**config.mk**
```make
export PLATFORM = ihp-sg13g2
export DESIGN_NAME = pid_error_tracker
export DESIGN_NICKNAME = d
export VERILOG_FILES = /design/src/rtl/pid_error_tracker.sv
export SDC_FILE = /design/constraint.sdc
export NUM_CORES = 1
export LEC_CHECK = 0
export BUFFER_PORTS_ARGS = -buffer_cell sg13g2_buf_2
export CELL_PAD_IN_SITES_DETAIL_PLACEMENT = 1
export CELL_PAD_IN_SITES_GLOBAL_PLACEMENT = 2
export CORE_MARGIN = 30
export CORE_UTILIZATION = 35
export DETAILED_ROUTE_END_ITERATION = 16
export PLACE_DENSITY = 0.78
export SYNTH_ARGS = -nofsm -noshare
export SYNTH_HDL_FRONTEND = slang
export SYNTH_SLANG_ARGS = --single-unit
```
**constraint.sdc**
```tcl
create_clock -name clk -period 3.6 [get_ports clk]
set_clock_uncertainty 0.2 [all_clocks]
set_input_delay 0.18 -clock clk [delete_from_list [all_inputs] [get_ports clk]]
set_output_delay 0.18 -clock clk [all_outputs]
set_load 0.02 [all_outputs]
```
**src/rtl/pid_error_tracker.sv**
```systemverilog
// PID front stage: captures an ADC sample against the setpoint, forms a
// saturated signed error, keeps the current/previous error pair and issues
// one-cycle enable strobes so the derivative and integral stages latch a
// consistent pair.
module pid_error_tracker #(
  parameter int ADC_WIDTH = 8,
  parameter int DECIM     = 1
) (
  input  logic                 clk,
  input  logic                 n_rst,
  input  logic                 loop_enable,
  input  logic                 adc_valid,
  input  logic [ADC_WIDTH-1:0] adc_data,
  input  logic [ADC_WIDTH-1:0] setpoint,
  output logic [ADC_WIDTH-1:0] cur_error,
  output logic [ADC_WIDTH-1:0] prev_error,
  output logic                 deriv_enable,
  output logic                 integ_enable,
  output logic                 busy,
  output logic                 overrun
);

  // The raw difference needs one extra bit to hold the full unsigned span.
  localparam int EW = ADC_WIDTH + 1;
  localparam logic signed [EW-1:0] ERR_MAX = {2'b00, {(ADC_WIDTH-1){1'b1}}};
  localparam logic signed [EW-1:0] ERR_MIN = {2'b11, {(ADC_WIDTH-1){1'b0}}};
  localparam logic [7:0] DEC_LAST = 8'(DECIM - 1);

  typedef enum logic [1:0] {
    IDLE   = 2'd0,
    CALC   = 2'd1,
    STROBE = 2'd2
  } state_t;

  state_t state_reg;
  state_t state_next;

  logic [ADC_WIDTH-1:0] sample_reg;
  logic [ADC_WIDTH-1:0] setpoint_reg;
  logic [ADC_WIDTH-1:0] cur_error_reg;
  logic [ADC_WIDTH-1:0] prev_error_reg;
  logic                 first_reg;
  logic                 strobe_reg;
  logic                 overrun_reg;
  logic [7:0]           dec_cnt_reg;

  logic                 dec_hit;
  logic                 accept;
  logic                 skip;
  logic                 calc_fire;
  logic                 strobe_next;
  logic                 overrun_set;
  logic signed [EW-1:0] err_wide;
  logic [ADC_WIDTH-1:0] err_sat;

  // Decimation counter only exists when samples are actually thinned out.
  generate
    if (DECIM > 1) begin : g_decim
      // Count discarded samples; cleared on every accepted one or loop stop.
      always_ff @(posedge clk or negedge n_rst) begin
        if (!n_rst) begin
          dec_cnt_reg <= '0;
        end else if (!loop_enable) begin
          dec_cnt_reg <= '0;
        end else if (skip) begin
          dec_cnt_reg <= dec_cnt_reg + 8'd1;
        end else if (accept) begin
          dec_cnt_reg <= '0;
        end
      end
    end else begin : g_no_decim
      assign dec_cnt_reg = '0;
    end
  endgenerate

  assign dec_hit = (dec_cnt_reg >= DEC_LAST);

  // State register.
  always_ff @(posedge clk or negedge n_rst) begin
    if (!n_rst) begin
      state_reg <= IDLE;
    end else begin
      state_reg <= state_next;
    end
  end

  // Next-state logic; a stopped loop always parks the tracker in IDLE.
  always_comb begin
    state_next = state_reg;
    if (!loop_enable) begin
      state_next = IDLE;
    end else begin
      case (state_reg)
        IDLE:    if (adc_valid && dec_hit) state_next = CALC;
        CALC:    state_next = STROBE;
        STROBE:  state_next = IDLE;
        default: state_next = IDLE;
      endcase
    end
  end

  // Output / control decode from the current state.
  always_comb begin
    busy        = (state_reg != IDLE);
    accept      = loop_enable && adc_valid && (state_reg == IDLE) && dec_hit;
    skip        = loop_enable && adc_valid && (state_reg == IDLE) && !dec_hit;
    calc_fire   = loop_enable && (state_reg == CALC);
    strobe_next = loop_enable && (state_reg == STROBE);
    overrun_set = loop_enable && adc_valid && (state_reg != IDLE);
  end

  // Signed error with clamping to the representable ADC_WIDTH range.
  always_comb begin
    err_wide = $signed({1'b0, setpoint_reg}) - $signed({1'b0, sample_reg});
    if (err_wide > ERR_MAX) begin
      err_sat = ERR_MAX[ADC_WIDTH-1:0];
    end else if (err_wide < ERR_MIN) begin
      err_sat = ERR_MIN[ADC_WIDTH-1:0];
    end else begin
      err_sat = err_wide[ADC_WIDTH-1:0];
    end
  end

  // Sample capture, error pair update, strobe and sticky overrun flag.
  always_ff @(posedge clk or negedge n_rst) begin
    if (!n_rst) begin
      sample_reg     <= '0;
      setpoint_reg   <= '0;
      cur_error_reg  <= '0;
      prev_error_reg <= '0;
      first_reg      <= 1'b1;
      strobe_reg     <= 1'b0;
      overrun_reg    <= 1'b0;
    end else if (!loop_enable) begin
      // Errors are deliberately held so downstream still sees the last pair.
      first_reg   <= 1'b1;
      strobe_reg  <= 1'b0;
      overrun_reg <= 1'b0;
    end else begin
      strobe_reg <= strobe_next;
      if (overrun_set) begin
        overrun_reg <= 1'b1;
      end
      if (accept) begin
        sample_reg   <= adc_data;
        setpoint_reg <= setpoint;
      end
      if (calc_fire) begin
        // First sample after (re)arming seeds both so the first derivative is 0.
        prev_error_reg <= first_reg ? err_sat : cur_error_reg;
        cur_error_reg  <= err_sat;
        first_reg      <= 1'b0;
      end
    end
  end

  assign cur_error    = cur_error_reg;
  assign prev_error   = prev_error_reg;
  assign deriv_enable = strobe_reg;
  assign integ_enable = strobe_reg;
  assign overrun      = overrun_reg;

endmodule

```
==> results of run 1 <==
-- cells by family after synthesis --
group,share of synthesized area
AO/OA/AOI/OAI,0.1862
XOR/XNOR,0.02796
buffers and inverters,0.04993
flip-flops,0.4988
multiplexers,0.06541
AND/OR/NAND/NOR,0.1718
-- cell usage after synthesis (all sizes together) --
library cell,n,area share
a21oi,12,0.030
dfrbpq,37,0.50
or3,1,0.0035
inv,20,0.030
a221oi,7,0.028
and2,3,0.0075
a21o,8,0.028
nand2b,7,0.020
nand3,9,0.022
a22oi,5,0.015
mux2,13,0.065
nand4,1,0.0030
nor3,1,0.0025
xor2,2,0.0080
o21ai,34,0.085
and3,3,0.010
or2,1,0.0025
buf,8,0.020
nor2b,10,0.026
xnor2,5,0.020
nand2,21,0.042
nor2,14,0.028
nand3b,1,0.0035
-- metal layers --
layer	vias up	global-route usage	wire length, µm
Metal5	-	0	0
Metal4	0	0.002748	208
Metal3	18	0.07087	3627
Metal2	810	0.09602	3905
Metal1	956	-	-
-- per-stage QoR --
step / total power [µW] / cell area [µm²] / std cells / setup WS, ns
after global placement: 1180 / 4024 / 269 / 1.911
after floorplan: 1044 / 3634 / 223 / 2.190
after detailed placement: 1186 / 4024 / 269 / 1.836
after global routing: 1451 / 4482 / 300 / 1.698
final: 1368 / 4482 / 300 / 1.829
after CTS: 1389 / 4482 / 300 / 1.826
-- critical path: stages, from the launching register on --
cell and delay (ns):
dfrbpq_1 0.23, nor2b_1 0.15, o21ai_1 0.10, a21o_2 0.15, a221oi_1 0.45, nor2_1 0.12, a21oi_1 0.13, a21o_1 0.13
-- report_power, final --
part           internal (µW)  switching, µW
Combinational            189            232
Clock                   93.9           92.2
Sequential               707           53.3
Total                    990            377
-- worst paths after layout --
kind / endpoint / slack, ns / cells after the start
worst max-delay path: prev_error[3] / 1.83 / 7
worst min-delay path: deriv_enable / 0.06 / 1
worst max register to register: prev_error[3] / 1.83 / 7
worst min register to register: deriv_enable / 0.06 / 1
max in group asynchronous: prev_error[5] / 2.17 / 5
min in group asynchronous: sample_reg[2] / 0.32 / 2
-- cell type report --
type                            count  share of cell area
Clock buffer                        9             0.02915
Clock inverter                      3            0.003644
Inverter                           20             0.02429
Multi-Input combinational cell    158              0.3660
Sequential cell                    37              0.4045
Timing Repair Buffer               73              0.1725
-- timing repair --
action	4_1_cts	5_1_grt
endpoints found under the hold margin	23	0
hold buffers	19	0
gates resized for setup	0	0
==> flow_metrics.py, run 1 <==
metrics = {
    "status": {
        "status": "complete, no violations",
    },
    "critical_path": {
        "arrival_ns": 1.68,
        "crit_start": "setpoint_reg[3]",
        "critPathKind": "reg -> reg",
        "critPathMaxFanout": 7,
        "cp-end-kind": "flip-flop",
        "r2r-start": "setpoint_reg[3]",
        "cp-start-kind": "flip-flop",
        "required_ns": 3.51,
    },
    "clock_network": {
        "clock_latency_ns": 0.23,
        "cts_buffers": 9,
        "clk_path_buf_depth": 2,
        "clock-sinks": 37,
        "cts_root_buffer": "buf_4",
        "cts_setup_buffers": 0,
        "htreeDepth": 3,
        "cts.clk_slew.worst_paths_ns": 0.04,
        "cts_tree": "built",
    },
    "pwr": {
        "p_leak_uw": 0.3401,
        "power_density_nw_per_um2": 305.2,
        "peakVddDrop_mv": 2.236,
    },
    "finish": {
        "post-route-util": 0.4502,
        "area_delta_synth_final_pct": 23.32,
        "multi_input_area_um2": 1640,
        "seqCellArea_um2": 1813,
        "final_cell_mix": "39 x buf_2, 37 x dfrbpq_1, 34 x o21ai_1",
        "diodes": 0,
        "drive_above_1_share": 0.1767,
        "nets": 319,
        "fillers": 695,
        "final_common_cell": "buf_2",
    },
    "routing": {
        "wire_per_inst_um": 25.80,
        "vias": 1784,
        "remaining_drc_errors": 0,
        "ant_nets": 0,
        "dr.pass1.iters": 4,
        "viasPerCell": 5.947,
        "routed_wl_mm": 7.741,
        "drtIter0Drc": 81,
    },
    "run": {
        "drv_cap": 0,
    },
    "yosys": {
        "avgSynthCellArea_um2": 16.30,
        "yosys_register_bits": 37,
        "yosysSeqAreaShare": 0.4988,
        "syn_nets": 243,
        "yosysWarningCount": 1,
        "synth_area_um2": 3634,
        "postSynthCellCount": 223,
        "synth.distinct_cells": 28,
    },
    "global_route": {
        "grt_max_degree": 9,
        "grt_pass1_wl_mm": 12.12,
        "grt_usage": 0.04168,
        "grt-ovfl-total": 0,
        "grt_antenna_before_repair": 0,
        "first_global_vias": 1919,
    },
    "floorplanning": {
        "taps": 0,
        "start_util": 0.3651,
        "ios": 40,
        "rows": 26,
        "dieArea_um2": 26210,
        "coreArea_um2": 9954,
        "die_w_um": 161.9,
        "die_y_um": 161.9,
    },
    "placed_design": {
        "io_buffers": 39,
        "hpwl_mm": 5.890,
        "routabilityCongestion": 0.4989,
    },
    "sta": {
        "hold_viol_final": 0,
        "rsz0062_at_grt": "no",
        "maxSlewHeadroom": 0.7933,
        "setup_viol": 0,
        "fmax_ghz": 0.5647,
        "setup_tns_ns": 0,
        "drv_fanout": 0,
        "period_minus_slack_ns": 1.771,
        "drv_slew": 0,
        "whs_ns": 0.05981,
        "period_share": 0.4919,
        "tightest_slew_ns": 0.5183,
    },
    "min_path": {
        "min_from": "state_reg[0]",
        "worstHoldPathType": "reg -> reg",
    },
}
Note: power is estimated with default switching activity, not from simulation.
==> run 2: changes to the inputs <==
--- a/config.mk
+++ b/config.mk
@@ -9,9 +9,9 @@
 export CELL_PAD_IN_SITES_DETAIL_PLACEMENT = 1
 export CELL_PAD_IN_SITES_GLOBAL_PLACEMENT = 2
 export CORE_MARGIN = 30
-export CORE_UTILIZATION = 35
+export CORE_UTILIZATION = 33
 export DETAILED_ROUTE_END_ITERATION = 16
-export PLACE_DENSITY = 0.78
+export PLACE_DENSITY = 0.77
 export SYNTH_ARGS = -nofsm -noshare
 export SYNTH_HDL_FRONTEND = slang
 export SYNTH_SLANG_ARGS = --single-unit
==> constraint.sdc (replaced) <==
create_clock -name clk -period 1.5 [get_ports clk]
set_clock_uncertainty 0.2 [all_clocks]
set_input_delay 0.075 -clock clk [delete_from_list [all_inputs] [get_ports clk]]
set_output_delay 0.075 -clock clk [all_outputs]
set_load 0.02 [all_outputs]
==> run 2 against run 1 <==
Compared with the run above:
- the flow now finishes with violations (negative setup slack)
- via count is 4.5% higher
- largest cell class unchanged
- worst hold slack better by 0.0068 ns
- core utilization hardly changed
- first-iteration DRC count is 17% lower
- wire length is 2.7% higher
- total power grew to 2.5 times the previous value
- die area is 3.8% higher
==> flow_metrics.py, run 2 (synthesis gave the netlist of run 1 again) <==
metrics = {
    "status": {
        "status": "finished with violations",
        "violations": "negative setup slack",
    },
    "routing": {
        "dr.pass1.iters": 4,
        "drtIter0Drc": 67,
        "vias": 1864,
        "viasPerCell": 5.614,
        "metal2Wirelength_mm": 4.185,
        "wl_metal4_um": 49,
        "dr_wl_metal3_mm": 3.715,
        "remaining_drc_errors": 0,
        "wire_per_inst_um": 23.94,
        "routed_wl_mm": 7.949,
        "ant_nets": 0,
    },
    "global_route": {
        "grt_usage": 0.04145,
        "grt-ovfl-total": 0,
        "first_global_vias": 1983,
        "grt_max_degree": 9,
        "grt_pass1_wl_mm": 12.43,
        "grt_antenna_before_repair": 0,
    },
    "pwr": {
        "peakVddDrop_mv": 5.059,
        "p_leak_uw": 0.3641,
        "power_density_nw_per_um2": 716.5,
    },
    "clock_network": {
        "cts_root_buffer": "buf_4",
        "clock_latency_ns": 0.23,
        "cts.clk_slew.worst_paths_ns": 0.04,
        "cts_buffers": 9,
        "htreeDepth": 3,
        "clk_path_buf_depth": 2,
        "cts_tree": "built",
        "clock-sinks": 37,
    },
    "finish": {
        "final_cell_mix": "46 x buf_2, 38 x buf_1, 34 x o21ai_1",
        "drive_above_1_share": 0.2349,
        "post-route-util": 0.4499,
        "area_delta_synth_final_pct": 32.20,
        "nets": 351,
        "instances_no_fill": 332,
        "fin_area_um2": 4805,
        "diodes": 0,
        "final_common_cell": "buf_2",
    },
    "run": {
        "drv_cap": 0,
    },
    "min_path": {
        "worstHoldPathType": "reg -> reg",
        "min_from": "state_reg[0]",
    },
    "critical_path": {
        "cpMostUsedCell": "o21ai_1",
        "cp-start-kind": "flip-flop",
        "crit_start": "sample_reg[4]",
        "r2r-start": "sample_reg[4]",
        "arrival_ns": 1.39,
        "slowest_stage": "dfrbpq_2",
        "critPathKind": "reg -> reg",
        "worstPathCellList": "nand2b_2 -> o21ai_1 -> a22oi_1 -> a221oi_1 -> buf_2 -> o21ai_1 -> and2_2 -> o21ai_1",
        "max_stage_delay_ns": 0.19,
        "cp-end-kind": "flip-flop",
        "required_ns": 1.39,
        "critPathMaxFanout": 6,
    },
    "floorplanning": {
        "coreArea_um2": 10680,
        "taps": 0,
        "rows": 27,
        "die_y_um": 164.9,
        "ios": 40,
        "dieArea_um2": 27210,
        "die_w_um": 164.9,
        "start_util": 0.3403,
    },
    "sta": {
        "rsz0062_at_grt": "yes",
        "drv_slew": 0,
        "period_minus_slack_ns": 1.505,
        "fmax_ghz": 0.6644,
        "finalWorstSetupSlack_ns": -0.005126,
        "hold_viol_final": 0,
        "setup_viol": 1,
        "period_share": 1.003,
        "maxSlewHeadroom": 0.9093,
        "tightest_slew_ns": 0.2273,
        "drv_fanout": 0,
    },
    "placed_design": {
        "placed_area_um2": 4262,
        "place_ws_ns": -0.008378,
        "io_buffers": 39,
        "hpwl_mm": 6.265,
        "routabilityCongestion": 0.5017,
        "dp_cells": 297,
    },
}
-- run 2: worst paths after layout --
kind	endpoint	slack, ns	depth (start not counted)
setup / recovery	cur_error[0]	-0.005	8
hold / removal	deriv_enable	0.07	1
setup reg to reg	cur_error[0]	-0.005	8
hold reg to reg	deriv_enable	0.07	1
max in group asynchronous	prev_error[7]	0.43	4
min in group asynchronous	sample_reg[2]	0.25	2
-- run 2: layer usage --
layer	track usage	vias up	part of all wire
Metal4	0	0	0.0062
Metal5	0	-	0
Metal2	0.09878	831	0.53
Metal3	0.07006	11	0.47
Metal1	-	1022	-
-- run 2: power breakdown --
group,switching [µW],internal [µW],total (µW)
Clock,227,226,453
Sequential,124,1700,1830
Combinational,613,549,1160
-- run 2: worst max-delay path: cells and delay by family (launching register included) --
family	cells	cell delay, ns
DFF	1	0.19
AOI/OAI and AO/OA	5	0.61
buffers and inverters	1	0.14
and+or+nand+nor	2	0.22
-- run 2: repair_timing --
| item | CTS | global route |
|---|---|---|
| endpoints found under the setup margin | 7 | 16 |
| hold endpoints to repair | 25 | 0 |
| setup buffers | 1 | 4 |
| pin swaps | 2 | 14 |
| gates resized for setup | 4 | 13 |
| hold buffers | 19 | 0 |
-- run 2: metrics by stage --
stage | TNS (ns) | hold WS, ns | total power, µW
3_5_place_dp | -0.01282 | 0.04015 | 2944
3_3_place_gp | 0 | 0.03732 | 2918
2_1_floorplan | 0 | -0.04039 | 2505
6_report | -0.005126 | 0.06658 | 3442
5_1_grt | -0.7808 | 0.08372 | 3650
4_1_cts | -0.01798 | 0.07128 | 3454
-- run 2: cell type report --
class,count,area (µm²)
Clock buffer,9,130.6
Clock inverter,3,16.33
Fill cell,766,5875
Inverter,20,110.7
Multi-Input combinational cell,158,1684
Sequential cell,37,1822
Timing Repair Buffer,105,1041
==> run 3: changes to the inputs <==
--- a/config.mk
+++ b/config.mk
@@ -9,9 +9,9 @@
 export CELL_PAD_IN_SITES_DETAIL_PLACEMENT = 1
 export CELL_PAD_IN_SITES_GLOBAL_PLACEMENT = 2
 export CORE_MARGIN = 30
-export CORE_UTILIZATION = 33
+export CORE_UTILIZATION = 30
 export DETAILED_ROUTE_END_ITERATION = 16
-export PLACE_DENSITY = 0.77
+export PLACE_DENSITY_LB_ADDON = 0.1
 export SYNTH_ARGS = -nofsm -noshare
 export SYNTH_HDL_FRONTEND = slang
 export SYNTH_SLANG_ARGS = --single-unit
==> run 3 against run 2 <==
Compared with the run above:
- the run now ends clean
- largest power group unchanged
- die area increased by 6.3%
- worst hold slack improved by 0.0083 ns
- sequential share of layout area down 0.64 points
- largest cell class unchanged
- cell area up 1.8%
- total power is 0.67% higher
- clock power increased by 1%
- critical endpoint is now cur_error[5]
- flip-flop and latch count did not move
- core utilization shrank 4.2 points
==> flow_metrics.py, run 3 (synthesis gave the netlist of run 1 again) <==
metrics = {
    "status": {
        "status": "complete, no violations",
    },
    "routing": {
        "wire_per_inst_um": 24.34,
        "vias": 1891,
        "viasPerCell": 5.562,
        "ant_nets": 0,
        "remaining_drc_errors": 0,
        "routed_wl_mm": 8.276,
        "dr.pass1.iters": 4,
        "drtIter0Drc": 50,
    },
    "clock_network": {
        "cts.clk_slew.worst_paths_ns": 0.04,
        "cts_root_buffer": "buf_4",
        "clk_path_buf_depth": 2,
        "htreeDepth": 3,
        "cts_buffers": 9,
        "clock_latency_ns": 0.23,
        "cts_tree": "built",
        "clock-sinks": 37,
    },
    "floorplanning": {
        "start_util": 0.3029,
        "die_y_um": 170.1,
        "die_w_um": 170.1,
        "coreArea_um2": 12000,
        "dieArea_um2": 28920,
        "rows": 29,
        "taps": 0,
        "ios": 40,
    },
    "min_path": {
        "worstHoldPathType": "reg -> reg",
    },
    "finish": {
        "nets": 359,
        "drive_above_1_share": 0.2412,
        "instances_no_fill": 340,
        "final_cell_mix": "47 x buf_2, 43 x buf_1, 34 x o21ai_1",
        "diodes": 0,
        "area_delta_synth_final_pct": 34.60,
        "final_common_cell": "buf_2",
    },
    "critical_path": {
        "crit_start": "setpoint_reg[0]",
        "critPathKind": "reg -> reg",
        "reg2reg_to": "cur_error[5]",
        "cp-start-kind": "flip-flop",
        "arrival_ns": 1.41,
        "ff2ff_setup_slack_ns": 0.001,
        "required_ns": 1.41,
        "cp-end-kind": "flip-flop",
        "r2r-start": "setpoint_reg[0]",
        "critPathMaxFanout": 3,
        "critPathCapture": "cur_error[5]",
        "reg2reg_depth": 9,
    },
    "sta": {
        "setup_tns_ns": 0,
        "hold_viol_final": 0,
        "rsz0062_at_grt": "yes",
        "period_share": 0.9993,
        "fmax_ghz": 0.6672,
        "tightest_slew_ns": 0.2273,
        "maxSlewHeadroom": 0.9093,
        "drv_slew": 0,
        "setup_viol": 0,
        "period_minus_slack_ns": 1.499,
        "drv_fanout": 0,
    },
    "pwr": {
        "peakVddDrop_mv": 5.725,
        "power_density_nw_per_um2": 708.4,
        "p_leak_uw": 0.4444,
    },
    "placed_design": {
        "io_buffers": 39,
        "dp_cells": 304,
        "hpwl_mm": 6.495,
        "routabilityCongestion": 0.4960,
    },
    "global_route": {
        "grt_usage": 0.04134,
        "grt_pass1_wl_mm": 13.40,
        "grt_antenna_before_repair": 0,
        "grt_max_degree": 9,
        "grt-ovfl-total": 0,
        "first_global_vias": 2130,
    },
    "run": {
        "drv_cap": 0,
    },
}
[run 3: worst max-delay path: stages (launching register included)]
cell	delay, ns
dfrbpq_2	0.20
nand2b_2	0.10
o21ai_1	0.09
a21o_1	0.13
a221oi_1	0.14
buf_2	0.12
xor2_1	0.16
buf_1	0.11
o21ai_1	0.06
o21ai_1	0.07
[run 3: report_power, final]
| part | switching [µW] | internal, µW |
|---|---|---|
| logic | 625 | 559 |
| registers | 118 | 1700 |
| clock network | 233 | 225 |
| total | 976 | 2490 |
[run 3: worst min-delay path by stage]
stage / from / end / slack, ns / depth (start not counted)
finish: state_reg[0] / deriv_enable / 0.07 / 1
global route: state_reg[0] / deriv_enable / 0.09 / 1
detailed placement: setpoint[1] / setpoint_reg[1] / 0.04 / 3
floorplan: loop_enable / first_reg / -0.04 / 2
global placement: adc_data[6] / sample_reg[6] / 0.04 / 3
CTS: state_reg[0] / deriv_enable / 0.07 / 1
[run 3: metal layers]
| metal | track usage | part of all wire | wire, µm | up-vias |
|---|---|---|---|---|
| Metal1 | - | - | - | 1032 |
| Metal2 | 0.1024 | 0.54 | 4450 | 857 |
| Metal3 | 0.06675 | 0.46 | 3819 | 2 |
| Metal4 | 0 | 0.00060 | 5 | 0 |
| Metal5 | 0 | 0 | 0 | - |
[run 3: layout make-up]
type,count,area (µm²)
Inverter,20,110.7
Clock buffer,9,130.6
Timing Repair Buffer,113,1127
Clock inverter,3,16.33
Fill cell,861,7105
Sequential cell,37,1823
Multi-Input combinational cell,158,1684
[run 3: repair_timing]
action,in CTS,in global routing
gates resized for setup,5,14
hold endpoints to repair,26,0
setup buffers,2,2
endpoints found under the setup margin,16,17
pin swaps,10,17
hold buffers,20,0
[run 3: through the flow]
stage	cell area, µm²	total power [µW]	utilization	hold WS [ns]	worst slack, ns
2_1_floorplan	3634	2505	-	-0.04039	0.09020
3_3_place_gp	4331	2950	0.3610	0.03692	-0.02282
3_5_place_dp	4331	2958	0.3610	0.04021	-0.03590
4_1_cts	4835	3478	0.4031	0.07123	-0.006174
5_1_grt	4892	3682	0.4077	0.09310	-0.09487
6_report	4892	3465	0.4077	0.07489	0.001109
